`config.mk`:
```
export PLATFORM = asap7
export DESIGN_NAME = syn_wm8731_i2c_cfg_ctrl
export DESIGN_NICKNAME = d
export VERILOG_FILES = /design/src/rtl/syn_wm8731_i2c_cfg_ctrl.sv
export SDC_FILE = /design/constraint.sdc
export NUM_CORES = 1
export LEC_CHECK = 0
export BUFFER_PORTS_ARGS = -buffer_cell BUFx3_ASAP7_75t_R
export CORE_MARGIN = 2
export CORE_UTILIZATION = 30
export CORNER = BC
export DETAILED_ROUTE_END_ITERATION = 12
export MAX_ROUTING_LAYER = M5
export PLACE_DENSITY_LB_ADDON = 0.08
export SYNTH_ARGS = -nofsm -noshare
export SYNTH_HDL_FRONTEND = slang
export SYNTH_SLANG_ARGS = --single-unit
```
`constraint.sdc`:
```
# times in ps, capacitances in fF
create_clock -name clk_ir -period 295 [get_ports clk_ir]
set_clock_uncertainty 20 [all_clocks]
set_input_delay 59 -clock clk_ir [delete_from_list [all_inputs] [get_ports clk_ir]]
set_output_delay 59 -clock clk_ir [all_outputs]
set_load 2 [all_outputs]
```
`src/rtl/syn_wm8731_i2c_cfg_ctrl.sv`:
```
// rtl/syn_wm8731_i2c_cfg_ctrl.sv - I2C write-only configuration master for the WM8731 codec
// A local-bus register set triggers a 3-byte I2C write: device address, register address, register data.
module syn_wm8731_i2c_cfg_ctrl #(
  parameter int         P_LB_DATA_W   = 16,
  parameter int         P_LB_ADDR_W   = 8,
  parameter int         P_SCL_QTR_DIV = 125,
  parameter logic [6:0] P_DEV_ADDR    = 7'h1A
) (
  input  logic                   clk_ir,
  input  logic                   rst_sync_l,
  input  logic                   lb_wr_en,
  input  logic                   lb_rd_en,
  input  logic [P_LB_ADDR_W-1:0] lb_addr,
  input  logic [P_LB_DATA_W-1:0] lb_wr_data,
  output logic                   lb_wr_valid,
  output logic                   lb_rd_valid,
  output logic [P_LB_DATA_W-1:0] lb_rd_data,
  output logic                   i2c_scl,
  output logic                   i2c_sda_o,
  output logic                   i2c_sda_oe,
  input  logic                   i2c_sda_i,
  output logic                   cfg_done_p
);

  localparam int QW = $clog2(P_SCL_QTR_DIV + 1);

  localparam logic [2:0] S_IDLE  = 3'd0;
  localparam logic [2:0] S_START = 3'd1;
  localparam logic [2:0] S_SHIFT = 3'd2;
  localparam logic [2:0] S_ACK   = 3'd3;
  localparam logic [2:0] S_STOP  = 3'd4;

  localparam logic [P_LB_ADDR_W-1:0] A_CTRL = P_LB_ADDR_W'(8'h20);
  localparam logic [P_LB_ADDR_W-1:0] A_DATA = P_LB_ADDR_W'(8'h21);
  localparam logic [P_LB_ADDR_W-1:0] A_STAT = P_LB_ADDR_W'(8'h22);
  localparam logic [P_LB_DATA_W-1:0] RD_DEAD = P_LB_DATA_W'(16'hdead);

  logic [2:0]    state;
  logic [QW-1:0] qcnt;
  logic [1:0]    qidx;
  logic [2:0]    bit_cnt;
  logic [1:0]    byte_cnt;
  logic [15:0]   cfg_data;
  logic [15:0]   tx_data;
  logic [7:0]    shreg;
  logic          nack;
  logic          busy;
  logic          qtick;
  logic          slot_end;
  logic          start_ok;
  logic [P_LB_DATA_W-1:0] rd_mux;

  assign busy      = (state != S_IDLE);
  assign qtick     = busy && (qcnt == QW'(P_SCL_QTR_DIV - 1));
  assign slot_end  = qtick && (qidx == 2'd3);
  assign start_ok  = lb_wr_en && (lb_addr == A_CTRL) && lb_wr_data[0] && !busy;
  assign i2c_sda_o = 1'b0;

  always_comb begin
    rd_mux = RD_DEAD;
    case (lb_addr)
      A_CTRL:  rd_mux = '0;
      A_DATA:  rd_mux = P_LB_DATA_W'(cfg_data);
      A_STAT:  rd_mux = P_LB_DATA_W'({nack, busy});
      default: rd_mux = RD_DEAD;
    endcase
  end

  // Bus pins decode straight from state flops so reset releases the bus immediately.
  always_comb begin
    i2c_scl    = 1'b1;
    i2c_sda_oe = 1'b0;
    case (state)
      S_START: begin
        i2c_scl    = (qidx != 2'd3);
        i2c_sda_oe = qidx[1];
      end
      S_SHIFT: begin
        i2c_scl    = qidx[1] ^ qidx[0];
        i2c_sda_oe = ~shreg[7];
      end
      S_ACK: begin
        i2c_scl    = qidx[1] ^ qidx[0];
        i2c_sda_oe = 1'b0;
      end
      S_STOP: begin
        i2c_scl    = (qidx != 2'd0);
        i2c_sda_oe = ~qidx[1];
      end
      default: begin
        i2c_scl    = 1'b1;
        i2c_sda_oe = 1'b0;
      end
    endcase
  end

  always_ff @(posedge clk_ir or negedge rst_sync_l) begin
    if (!rst_sync_l) begin
      lb_wr_valid <= 1'b0;
      lb_rd_valid <= 1'b0;
      lb_rd_data  <= '0;
      cfg_data    <= '0;
    end else begin
      lb_wr_valid <= lb_wr_en;
      lb_rd_valid <= lb_rd_en;
      if (lb_rd_en)
        lb_rd_data <= rd_mux;
      if (lb_wr_en && (lb_addr == A_DATA) && !busy)
        cfg_data <= lb_wr_data[15:0];
    end
  end

  always_ff @(posedge clk_ir or negedge rst_sync_l) begin
    if (!rst_sync_l) begin
      qcnt <= '0;
      qidx <= 2'd0;
    end else if (!busy || qtick) begin
      qcnt <= '0;
      qidx <= busy ? qidx + 2'd1 : 2'd0;
    end else begin
      qcnt <= qcnt + QW'(1);
    end
  end

  always_ff @(posedge clk_ir or negedge rst_sync_l) begin
    if (!rst_sync_l) begin
      state      <= S_IDLE;
      bit_cnt    <= 3'd0;
      byte_cnt   <= 2'd0;
      tx_data    <= '0;
      shreg      <= '0;
      nack       <= 1'b0;
      cfg_done_p <= 1'b0;
    end else begin
      cfg_done_p <= 1'b0;
      case (state)
        S_IDLE: if (start_ok) begin
          state    <= S_START;
          nack     <= 1'b0;
          tx_data  <= cfg_data;
          shreg    <= {P_DEV_ADDR, 1'b0};
          bit_cnt  <= 3'd0;
          byte_cnt <= 2'd0;
        end
        S_START: if (slot_end) state <= S_SHIFT;
        S_SHIFT: if (slot_end) begin
          if (bit_cnt == 3'd7) begin
            state   <= S_ACK;
            bit_cnt <= 3'd0;
          end else begin
            bit_cnt <= bit_cnt + 3'd1;
            shreg   <= {shreg[6:0], 1'b0};
          end
        end
        S_ACK: begin
          // Slave drives ACK while SCL is high; sample at the end of q1.
          if (qtick && (qidx == 2'd1) && i2c_sda_i)
            nack <= 1'b1;
          if (slot_end) begin
            if (nack || (byte_cnt == 2'd2)) begin
              state <= S_STOP;
            end else begin
              state    <= S_SHIFT;
              byte_cnt <= byte_cnt + 2'd1;
              shreg    <= (byte_cnt == 2'd0) ? tx_data[15:8] : tx_data[7:0];
            end
          end
        end
        S_STOP: if (slot_end) begin
          state      <= S_IDLE;
          cfg_done_p <= 1'b1;
        end
        default: state <= S_IDLE;
      endcase
    end
  end

endmodule

```
==> impl_metrics.toml, run 1 <==
[grt]
total_routing_resource_utilization_after_global_routing = 0.0630
vias_in_the_first_global_route = 3730
grt_start_max_net_pins = 78
globalRoute.totalOverflow = 0
global_route_wire_length_before_repair_mm = 1.96

[clock_tree]
tritoncts.num_buffers = 9
buffer_depth_of_the_longest_clock_path = 2
max_h_tree_level = 3
cts_num_sinks = 77
postCtsResizedCells = 0
clock_tree.root_cell = "BUFx4_ASAP7_75t_R"
tritoncts_clock_tree = "done"
path_clk_slew_ps = 21
clk_latency_ps = 49

[sta]
setup_total_negative_slack_ps = 0
finalCritPeriodShare = 0.969
final_critical_path_setup_slack_ps = 9.27
timing.slew.headroom = 0.202
hold_ws_ps = -2.57
setup_viol = 0
fmax_mhz = 3500
setup_repair_after_global_routing_missed_its_margin = "no"
period_needed_ps = 286
finalHoldViolCount = 2
slew_viol_final = 0
timing_worst_slew_pin_value_ps = 255

[pwr]
total_power_density_per_cell_area_nw_per_um2 = 9550
leakagePower_nw = 39.5
report.power.total_w = 0.000666
ir_drop_uv = 2720

[routing]
routed_via_density = 6.31
m4_length_um = 72
drt.antenna.violating_nets = 0
num_vias = 3920
post-route-drc-count = 0
drt_pass1_iterations = 4
route.layer.m2.wl_um = 527
routedWlPerCell_um = 1.99
m3_length_um = 588
dr.first_iter.drc_count = 107
wirelength_mm = 1.23

[logic_synthesis]
yosysSeqAreaShare = 0.514
ys_async_sr_fraction = 1.00
synth_warnings = 1
synth.distinct_cells = 34
ys_ff_latch = 77
post_synth_instance_area_sq_um = 56.8
dominantRegCellSynth = "DFFASRHQNx1_ASAP7_75t_R"
syn_avg_cell_area_sq_um = 0.153
synthCells = 371

[place]
gp_congestion = 0.602
worst_slack_at_placement_ps = 28.2
port_buffers = 49
dp_hpwl_um = 912

[critical_path]
worstPathMaxFanout = 7
worst_path_max_delay_cell = "DFFASRHQNx1_ASAP7_75t_R"
endpoint_kind = "output port"
timing.setup.critical_path_class = "flip-flop to output port"
critical_path.startpoint_type = "flip-flop"
crit_path_cell_trace = "OR2x2 -> AO21x1 -> OAI21x1 -> AO32x1 -> INVx1 -> BUFx3"
worstPathRequired_ps = 216
cp_data_arrival_time_ps = 207
critical-path-max-stage-delay_ps = 61

[floorplanning]
placement_rows = 50
dieWidth_um = 17.8
fp.dieArea_sq_um = 315
start_util = 0.308
floorplan.die.height_um = 17.8
core_region_area_sq_um = 184
io_pins = 51

[outcome]
violations = "negative hold slack"
status = "finished with violations"

[final_layout]
layout.nets = 545
antenna_cells = 0
area.growth.synth_to_final_pct = 22.8
layout-drive-gt1-share = 0.332
layout.core_utilization = 0.378

[job]
drv_cap = 0

[min_path]
min-delay-path-class = "input pin to asynchronous set/reset pin"
power by group:
group          leakage [nW]  total (W)  internal, W  switching [W]
registers              9.27   0.000327     0.000316      0.0000105
logic                  28.9  0.0000696    0.0000306      0.0000390
clock network          1.35   0.000270     0.000113       0.000156
total                  39.5   0.000666     0.000460       0.000206
cell type report:
cell class                 count  area, sq um
clock buffer                  11         1.22
clock inverter                 5        0.496
fill                         919          115
inverter                      35         1.53
multi-input combinational    237         24.3
sequential                    77         29.2
tap                          100         2.92
tie                           78         3.41
timing repair buffer          78         6.62
path summary, 6_finish.rpt:
kind	from	endpoint	slack [ps]	cells past startpoint
min in group clk_ir	lb_wr_data[0]	cfg_data[0]	4	2
min reg2reg	lb_rd_data[4]	lb_rd_data[4]	18	1
max	qidx[0]	i2c_scl	9	6
max in group asynchronous	rst_sync_l	qcnt[6]	180	1
min	rst_sync_l	lb_rd_data[1]	-3	1
max reg2reg	state[1]	tx_data[15]	44	5
cell usage after synthesis, types with 4 or more instances:
cell | number | share of area
DFFASRHQNx1_ASAP7_75t_R | 77 | 0.51
INVx1_ASAP7_75t_R | 35 | 0.027
OA21x2_ASAP7_75t_R | 31 | 0.056
AND3x1_ASAP7_75t_R | 28 | 0.043
AND2x2_ASAP7_75t_R | 26 | 0.040
AOI21x1_ASAP7_75t_R | 26 | 0.053
NAND2x1_ASAP7_75t_R | 25 | 0.039
OAI21x1_ASAP7_75t_R | 21 | 0.043
OR3x1_ASAP7_75t_R | 17 | 0.026
AO21x1_ASAP7_75t_R | 16 | 0.025
BUFx2_ASAP7_75t_R | 15 | 0.019
OR2x2_ASAP7_75t_R | 6 | 0.0092
OR4x1_ASAP7_75t_R | 5 | 0.0090
OA22x2_ASAP7_75t_R | 4 | 0.010
state kept, by name, summed over array words and instances (netlist names):
| register | cells |
|---|---|
| cfg_data | 16 |
| lb_rd_data | 16 |
| tx_data | 16 |
| shreg | 8 |
| qcnt | 7 |
| bit_cnt | 3 |
| state | 3 |
| byte_cnt | 2 |
| qidx | 2 |
| cfg_done_p | 1 |
| lb_rd_valid | 1 |
| lb_wr_valid | 1 |
| nack | 1 |
timing repair:
action,4_1_cts,5_1_grt
endpoints found under the hold margin,13,4
setup buffers,1,0
hold buffers,14,4
setup endpoints to repair,1,0
per-stage QoR:
stage               std cells  area [sq um]
finish                    621          69.7
global placement          586          66.6
floorplan                 447          60.1
detailed placement        586          66.6
CTS                       617          69.4
global route              621          69.7
cells in the final DEF (no fill, tap or decap), types with 4 or more instances in the layout:
| cell | synthesis | final |
|---|---|---|
| TIEHIx1_ASAP7_75t_R | 1 | 77 |
| BUFx3_ASAP7_75t_R | 3 | 59 |
| AO21x1_ASAP7_75t_R | 16 | 16 |
| NAND2x1_ASAP7_75t_R | 25 | 25 |
| BUFx2_ASAP7_75t_R | 15 | 19 |
| OR3x1_ASAP7_75t_R | 17 | 17 |
| OR4x1_ASAP7_75t_R | 5 | 5 |
| INVx5_ASAP7_75t_R | 0 | 4 |
| OA22x2_ASAP7_75t_R | 4 | 4 |
| OR2x2_ASAP7_75t_R | 6 | 6 |
| AOI21x1_ASAP7_75t_R | 26 | 26 |
| AND3x1_ASAP7_75t_R | 28 | 28 |
| OA21x2_ASAP7_75t_R | 31 | 31 |
| OAI21x1_ASAP7_75t_R | 21 | 21 |
| BUFx4_ASAP7_75t_R | 0 | 9 |
| INVx1_ASAP7_75t_R | 35 | 35 |
| AND2x2_ASAP7_75t_R | 26 | 26 |
| DFFASRHQNx1_ASAP7_75t_R | 77 | 77 |
kinds of logic after synthesis:
logic type / share of synthesized area
xor+xnor: 0.0141
buf+inv: 0.0555
compound gates: 0.219
simple gates: 0.195
other cells: 0.00154
flops: 0.514
routing by layer:
| layer | part of all wire | up-vias | global-route usage |
|---|---|---|---|
| M1 | - | 1480 | - |
| M2 | 0.43 | 2251 | 0.112 |
| M7 | 0 | - | - |
| M4 | 0.058 | 44 | 0.0153 |
| M3 | 0.48 | 145 | 0.0892 |
| M6 | 0 | 0 | - |
| M5 | 0.038 | 0 | 0.0208 |
critical path: cells and delay by family, from the launching register on:
kind / cells / cell delay [ps]
compound gates: 3 / 47
buf+inv: 2 / 20
flops: 1 / 61
simple gates: 1 / 30
Power figures use the tool's default switching activity.
==> inputs of run 2 (changes only) <==
==> constraint.sdc (replaced) <==
# times in ps, capacitances in fF
create_clock -name clk_ir -period 290 [get_ports clk_ir]
set_clock_uncertainty 20 [all_clocks]
set_input_delay 58 -clock clk_ir [delete_from_list [all_inputs] [get_ports clk_ir]]
set_output_delay 58 -clock clk_ir [all_outputs]
set_load 2 [all_outputs]
==> impl_metrics.toml, run 2 (synthesized netlist as in run 1, its figures left out) <==
[routing]
route.layer.m2.wl_um = 542
post-route-drc-count = 0
wirelength_mm = 1.25
m4_length_um = 65
dr.first_iter.drc_count = 84
routedWlPerCell_um = 1.98
drt.antenna.violating_nets = 0
drt_pass1_iterations = 4
m3_length_um = 598
num_vias = 3938
routed_via_density = 6.26

[critical_path]
worst-path-buf-inv = 2
worstPathRequired_ps = 212
endpoint_kind = "output port"
cp_data_arrival_time_ps = 200
critical-path-max-stage-delay_ps = 69
cell_class_contributing_the_biggest_share_of_worst_path_delay = "flip-flops"
worst_path_max_delay_cell = "DFFASRHQNx1_ASAP7_75t_R"
timing.setup.critical_path_class = "flip-flop to output port"
crit_path_cell_trace = "INVx1 -> AND2x2 -> AO32x1 -> BUFx3"
worstPathMaxFanout = 11
critical_path.startpoint_type = "flip-flop"

[clock_tree]
tritoncts.num_buffers = 9
clk_latency_ps = 48
max_h_tree_level = 3
cts_num_sinks = 77
postCtsResizedCells = 0
path_clk_slew_ps = 21
tritoncts_clock_tree = "done"
buffer_depth_of_the_longest_clock_path = 2
clock_tree.root_cell = "BUFx4_ASAP7_75t_R"

[place]
gp_congestion = 0.606
dp_hpwl_um = 917
port_buffers = 49

[sta]
finalHoldViolCount = 0
timing_worst_slew_pin_value_ps = 100
fmax_mhz = 3600
timing.slew.headroom = 0.688
setup_viol = 0
setup_total_negative_slack_ps = 0
period_needed_ps = 278
setup_repair_after_global_routing_missed_its_margin = "no"
finalCritPeriodShare = 0.959
slew_viol_final = 0

[floorplanning]
placement_rows = 50
floorplan.die.height_um = 17.8
start_util = 0.308
dieWidth_um = 17.8
core_region_area_sq_um = 184
io_pins = 51
fp.dieArea_sq_um = 315

[final_layout]
antenna_cells = 0
fillerInstances = 932
layout.nets = 553
area.growth.synth_to_final_pct = 24.2
layout-drive-gt1-share = 0.342
reg_top3 = "cfg_data (16), lb_rd_data (16), tx_data (16)"
register_area_sq_um = 29.2
multi_input_area_sq_um = 24.3
final_cell_mix = "DFFASRHQNx1_ASAP7_75t_R (77), TIEHIx1_ASAP7_75t_R (77), BUFx3_ASAP7_75t_R (64)"

[grt]
total_routing_resource_utilization_after_global_routing = 0.0628
vias_in_the_first_global_route = 3612
grt_start_max_net_pins = 44
globalRoute.totalOverflow = 0
global_route_wire_length_before_repair_mm = 1.94

[min_path]
min-delay-path-class = "input pin to asynchronous set/reset pin"

[pwr]
ir_drop_uv = 2430
report.power.total_w = 0.000682
total_power_density_per_cell_area_nw_per_um2 = 9670
leakagePower_nw = 40.6

[job]
drv_cap = 0

[outcome]
status = "finished, final reports clean"
-- run 2: cell count changes in the layout (fill, tap and decap cells not counted) --
cell	before	now
BUFx2_ASAP7_75t_R	19	21
BUFx3_ASAP7_75t_R	59	64
BUFx6f_ASAP7_75t_R	1	2
BUFx8_ASAP7_75t_R	0	1
INVx4_ASAP7_75t_R	1	3
INVx5_ASAP7_75t_R	4	1
-- run 2: final timing paths --
path,from,end,slack (ps),cells past startpoint
max,state[1],i2c_sda_oe,12,4
min,rst_sync_l,lb_rd_valid,6,2
max reg2reg,state[1],tx_data[2],41,5
min reg2reg,lb_rd_data[8],lb_rd_data[8],19,1
max in group asynchronous,rst_sync_l,tx_data[5],177,3
min in group clk_ir,lb_rd_en,lb_rd_valid,12,2
-- run 2: what timing repair did --
action,CTS,global route
hold endpoints to repair,23,2
hold buffers,18,2
setup buffers,1,5
setup endpoints to repair,1,1
-- run 2: cell type report --
type | count | area share
clock buffer | 12 | 0.0199
clock inverter | 4 | 0.00517
inverter | 35 | 0.0217
multi-input combinational | 237 | 0.345
sequential | 77 | 0.414
tap | 100 | 0.0414
tie | 78 | 0.0484
timing repair buffer | 86 | 0.104
-- run 2: per-layer routing --
metal | up-vias | track usage | share of wire
M1 | 1496 | - | -
M2 | 2255 | 0.113 | 0.43
M7 | - | - | 0
M4 | 44 | 0.0148 | 0.052
M3 | 143 | 0.0899 | 0.48
M6 | 0 | - | 0
M5 | 0 | 0.0183 | 0.033
-- run 2: metrics by stage --
step | area [sq um] | std cells | hold WS, ps | setup WS (ps) | util
2_1_floorplan | 60.1 | 447 | 16.9 | 40.3 | -
3_3_place_gp | 66.7 | 587 | 18.0 | 27.0 | 0.362
3_5_place_dp | 66.7 | 587 | 18.3 | 27.9 | 0.362
4_1_cts | 69.9 | 622 | 0.208 | 2.68 | 0.379
5_1_grt | 70.5 | 629 | 1.78 | 3.43 | 0.382
6_report | 70.5 | 629 | 5.72 | 11.9 | 0.382
-- run 2: where the power goes --
part / switching (W) / internal [W]
Clock: 0.000151 / 0.000126
Sequential: 0.0000107 / 0.000321
Combinational: 0.0000402 / 0.0000323
==> inputs of run 3 (changes only) <==
--- a/config.mk
+++ b/config.mk
@@ -10,8 +10,7 @@
 export CORE_UTILIZATION = 30
 export CORNER = BC
 export DETAILED_ROUTE_END_ITERATION = 12
-export MAX_ROUTING_LAYER = M5
-export PLACE_DENSITY_LB_ADDON = 0.08
+export PLACE_DENSITY = 0.52
 export SYNTH_ARGS = -nofsm -noshare
 export SYNTH_HDL_FRONTEND = slang
 export SYNTH_SLANG_ARGS = --single-unit
==> impl_metrics.toml, run 3 (synthesized netlist as in run 1, its figures left out) <==
[grt]
globalRoute.totalOverflow = 0
global_route_wire_length_before_repair_mm = 1.92
vias_in_the_first_global_route = 3710
total_routing_resource_utilization_after_global_routing = 0.0465
grt_start_max_net_pins = 53

[floorplanning]
io_pins = 51
placement_rows = 50
fp.dieArea_sq_um = 315
dieWidth_um = 17.8
start_util = 0.308
core_region_area_sq_um = 184
floorplan.die.height_um = 17.8

[pwr]
ir_drop_uv = 3730
total_power_density_per_cell_area_nw_per_um2 = 9590
leakagePower_nw = 40.1

[sta]
finalHoldViolCount = 0
setup_viol = 0
timing.slew.headroom = 0.686
finalCritPeriodShare = 0.957
setup_repair_after_global_routing_missed_its_margin = "no"
period_needed_ps = 278
slew_viol_final = 0
setup_total_negative_slack_ps = 0
timing_worst_slew_pin_value_ps = 101
fmax_mhz = 3600

[critical_path]
crit_path_cell_trace = "INVx1 -> AND2x2 -> AO32x1 -> BUFx3"
worstPathRequired_ps = 212
critical-path-max-stage-delay_ps = 68
critical_path.startpoint_type = "flip-flop"
worst_path_max_delay_cell = "DFFASRHQNx1_ASAP7_75t_R"
worstPathMaxFanout = 11
endpoint_kind = "output port"
reg2reg_setup_slack_ps = 38
timing.setup.critical_path_class = "flip-flop to output port"
cp_data_arrival_time_ps = 200

[outcome]
status = "finished, final reports clean"

[place]
gp_congestion = 0.554
dp_hpwl_um = 868
post-place-cells = 587
port_buffers = 49
placed_cell_area_sq_um = 66.7

[routing]
m3_length_um = 571
route.layer.m2.wl_um = 506
dr.first_iter.drc_count = 88
routed_via_density = 6.27
post-route-drc-count = 0
m4_length_um = 76
drt.antenna.violating_nets = 0
wirelength_mm = 1.19
drt_pass1_iterations = 3
routedWlPerCell_um = 1.91
num_vias = 3922

[final_layout]
fillerInstances = 903
multi_input_area_sq_um = 24.3
layout.nets = 550
reg_top3 = "cfg_data (16), lb_rd_data (16), tx_data (16)"
final_cell_mix = "DFFASRHQNx1_ASAP7_75t_R (77), TIEHIx1_ASAP7_75t_R (77), BUFx3_ASAP7_75t_R (61)"
register_area_sq_um = 29.2
layout.cells.non_filler = 626
fin_area_sq_um = 70.2
antenna_cells = 0
layout-drive-gt1-share = 0.338
area.growth.synth_to_final_pct = 23.6

[clock_tree]
cts_num_sinks = 77
clk_latency_ps = 49
max_h_tree_level = 3
clock_tree.root_cell = "BUFx4_ASAP7_75t_R"
buffer_depth_of_the_longest_clock_path = 2
path_clk_slew_ps = 18
tritoncts_clock_tree = "done"
tritoncts.num_buffers = 9

[min_path]
min-delay-path-class = "input pin to asynchronous set/reset pin"

[job]
drv_cap = 0
==> run 3: changes by cell type in the layout (fill, tap and decap cells not counted) <==
cell,before,now
BUFx3_ASAP7_75t_R,64,61
INVx4_ASAP7_75t_R,3,1
BUFx12_ASAP7_75t_R,1,0
BUFx8_ASAP7_75t_R,1,2
INVx3_ASAP7_75t_R,0,1
INVx5_ASAP7_75t_R,1,2
==> run 3: cell type report <==
type                            count  area share
Sequential cell                    77       0.416
Timing Repair Buffer               83       0.101
Inverter                           35      0.0218
Tie cell                           78      0.0486
Multi-Input combinational cell    237       0.347
Clock buffer                       12      0.0191
Tap cell                          100      0.0416
Clock inverter                      4     0.00519
==> run 3: power by group <==
| group | switching (W) | leakage (nW) | internal (W) |
|---|---|---|---|
| Sequential | 0.0000103 | 9.27 | 0.000321 |
| Clock | 0.000151 | 1.31 | 0.000119 |
| Combinational | 0.0000397 | 29.5 | 0.0000319 |
| Total | 0.000201 | 40.1 | 0.000472 |
==> run 3: layer usage <==
layer / GRT usage / part of all wire
M2: 0.104 / 0.42
M3: 0.0889 / 0.48
M4: 0.0207 / 0.064
M5: 0.0141 / 0.033
M6: 0 / 0
M7: 0 / 0
==> run 3: worst max-delay path: cells and delay by family (launching register included) <==
kind | cells | cell delay (ps)
flops | 1 | 68
simple gates | 1 | 22
compound gates | 1 | 23
buf+inv | 2 | 36
==> run 3: through the flow <==
stage	hold WS [ps]	setup WS, ps	util	power, W
after global placement	18.0	31.2	0.362	0.000406
after global routing	1.21	2.80	0.380	0.000698
after floorplan	16.9	40.3	-	0.000379
after detailed placement	18.2	30.9	0.362	0.000406
after CTS	0.723	4.70	0.379	0.000680
final	3.84	12.5	0.380	0.000673
==> run 3: repair_timing <==
action,CTS,global route
pin swaps,0,0
endpoints found under the setup margin,1,1
hold endpoints to repair,42,1
cloned,0,0
setup buffers,1,2
hold buffers,19,1
gates resized for setup,0,0
==> run 3: final timing paths <==
kind	startpoint	end	cells past startpoint
setup / recovery	state[1]	i2c_sda_oe	4
hold / removal	rst_sync_l	qidx[0]	2
setup reg to reg	state[1]	shreg[0]	5
hold reg to reg	lb_rd_data[6]	lb_rd_data[6]	1
max in group asynchronous	rst_sync_l	cfg_data[15]	3
min in group clk_ir	lb_rd_en	lb_rd_valid	2
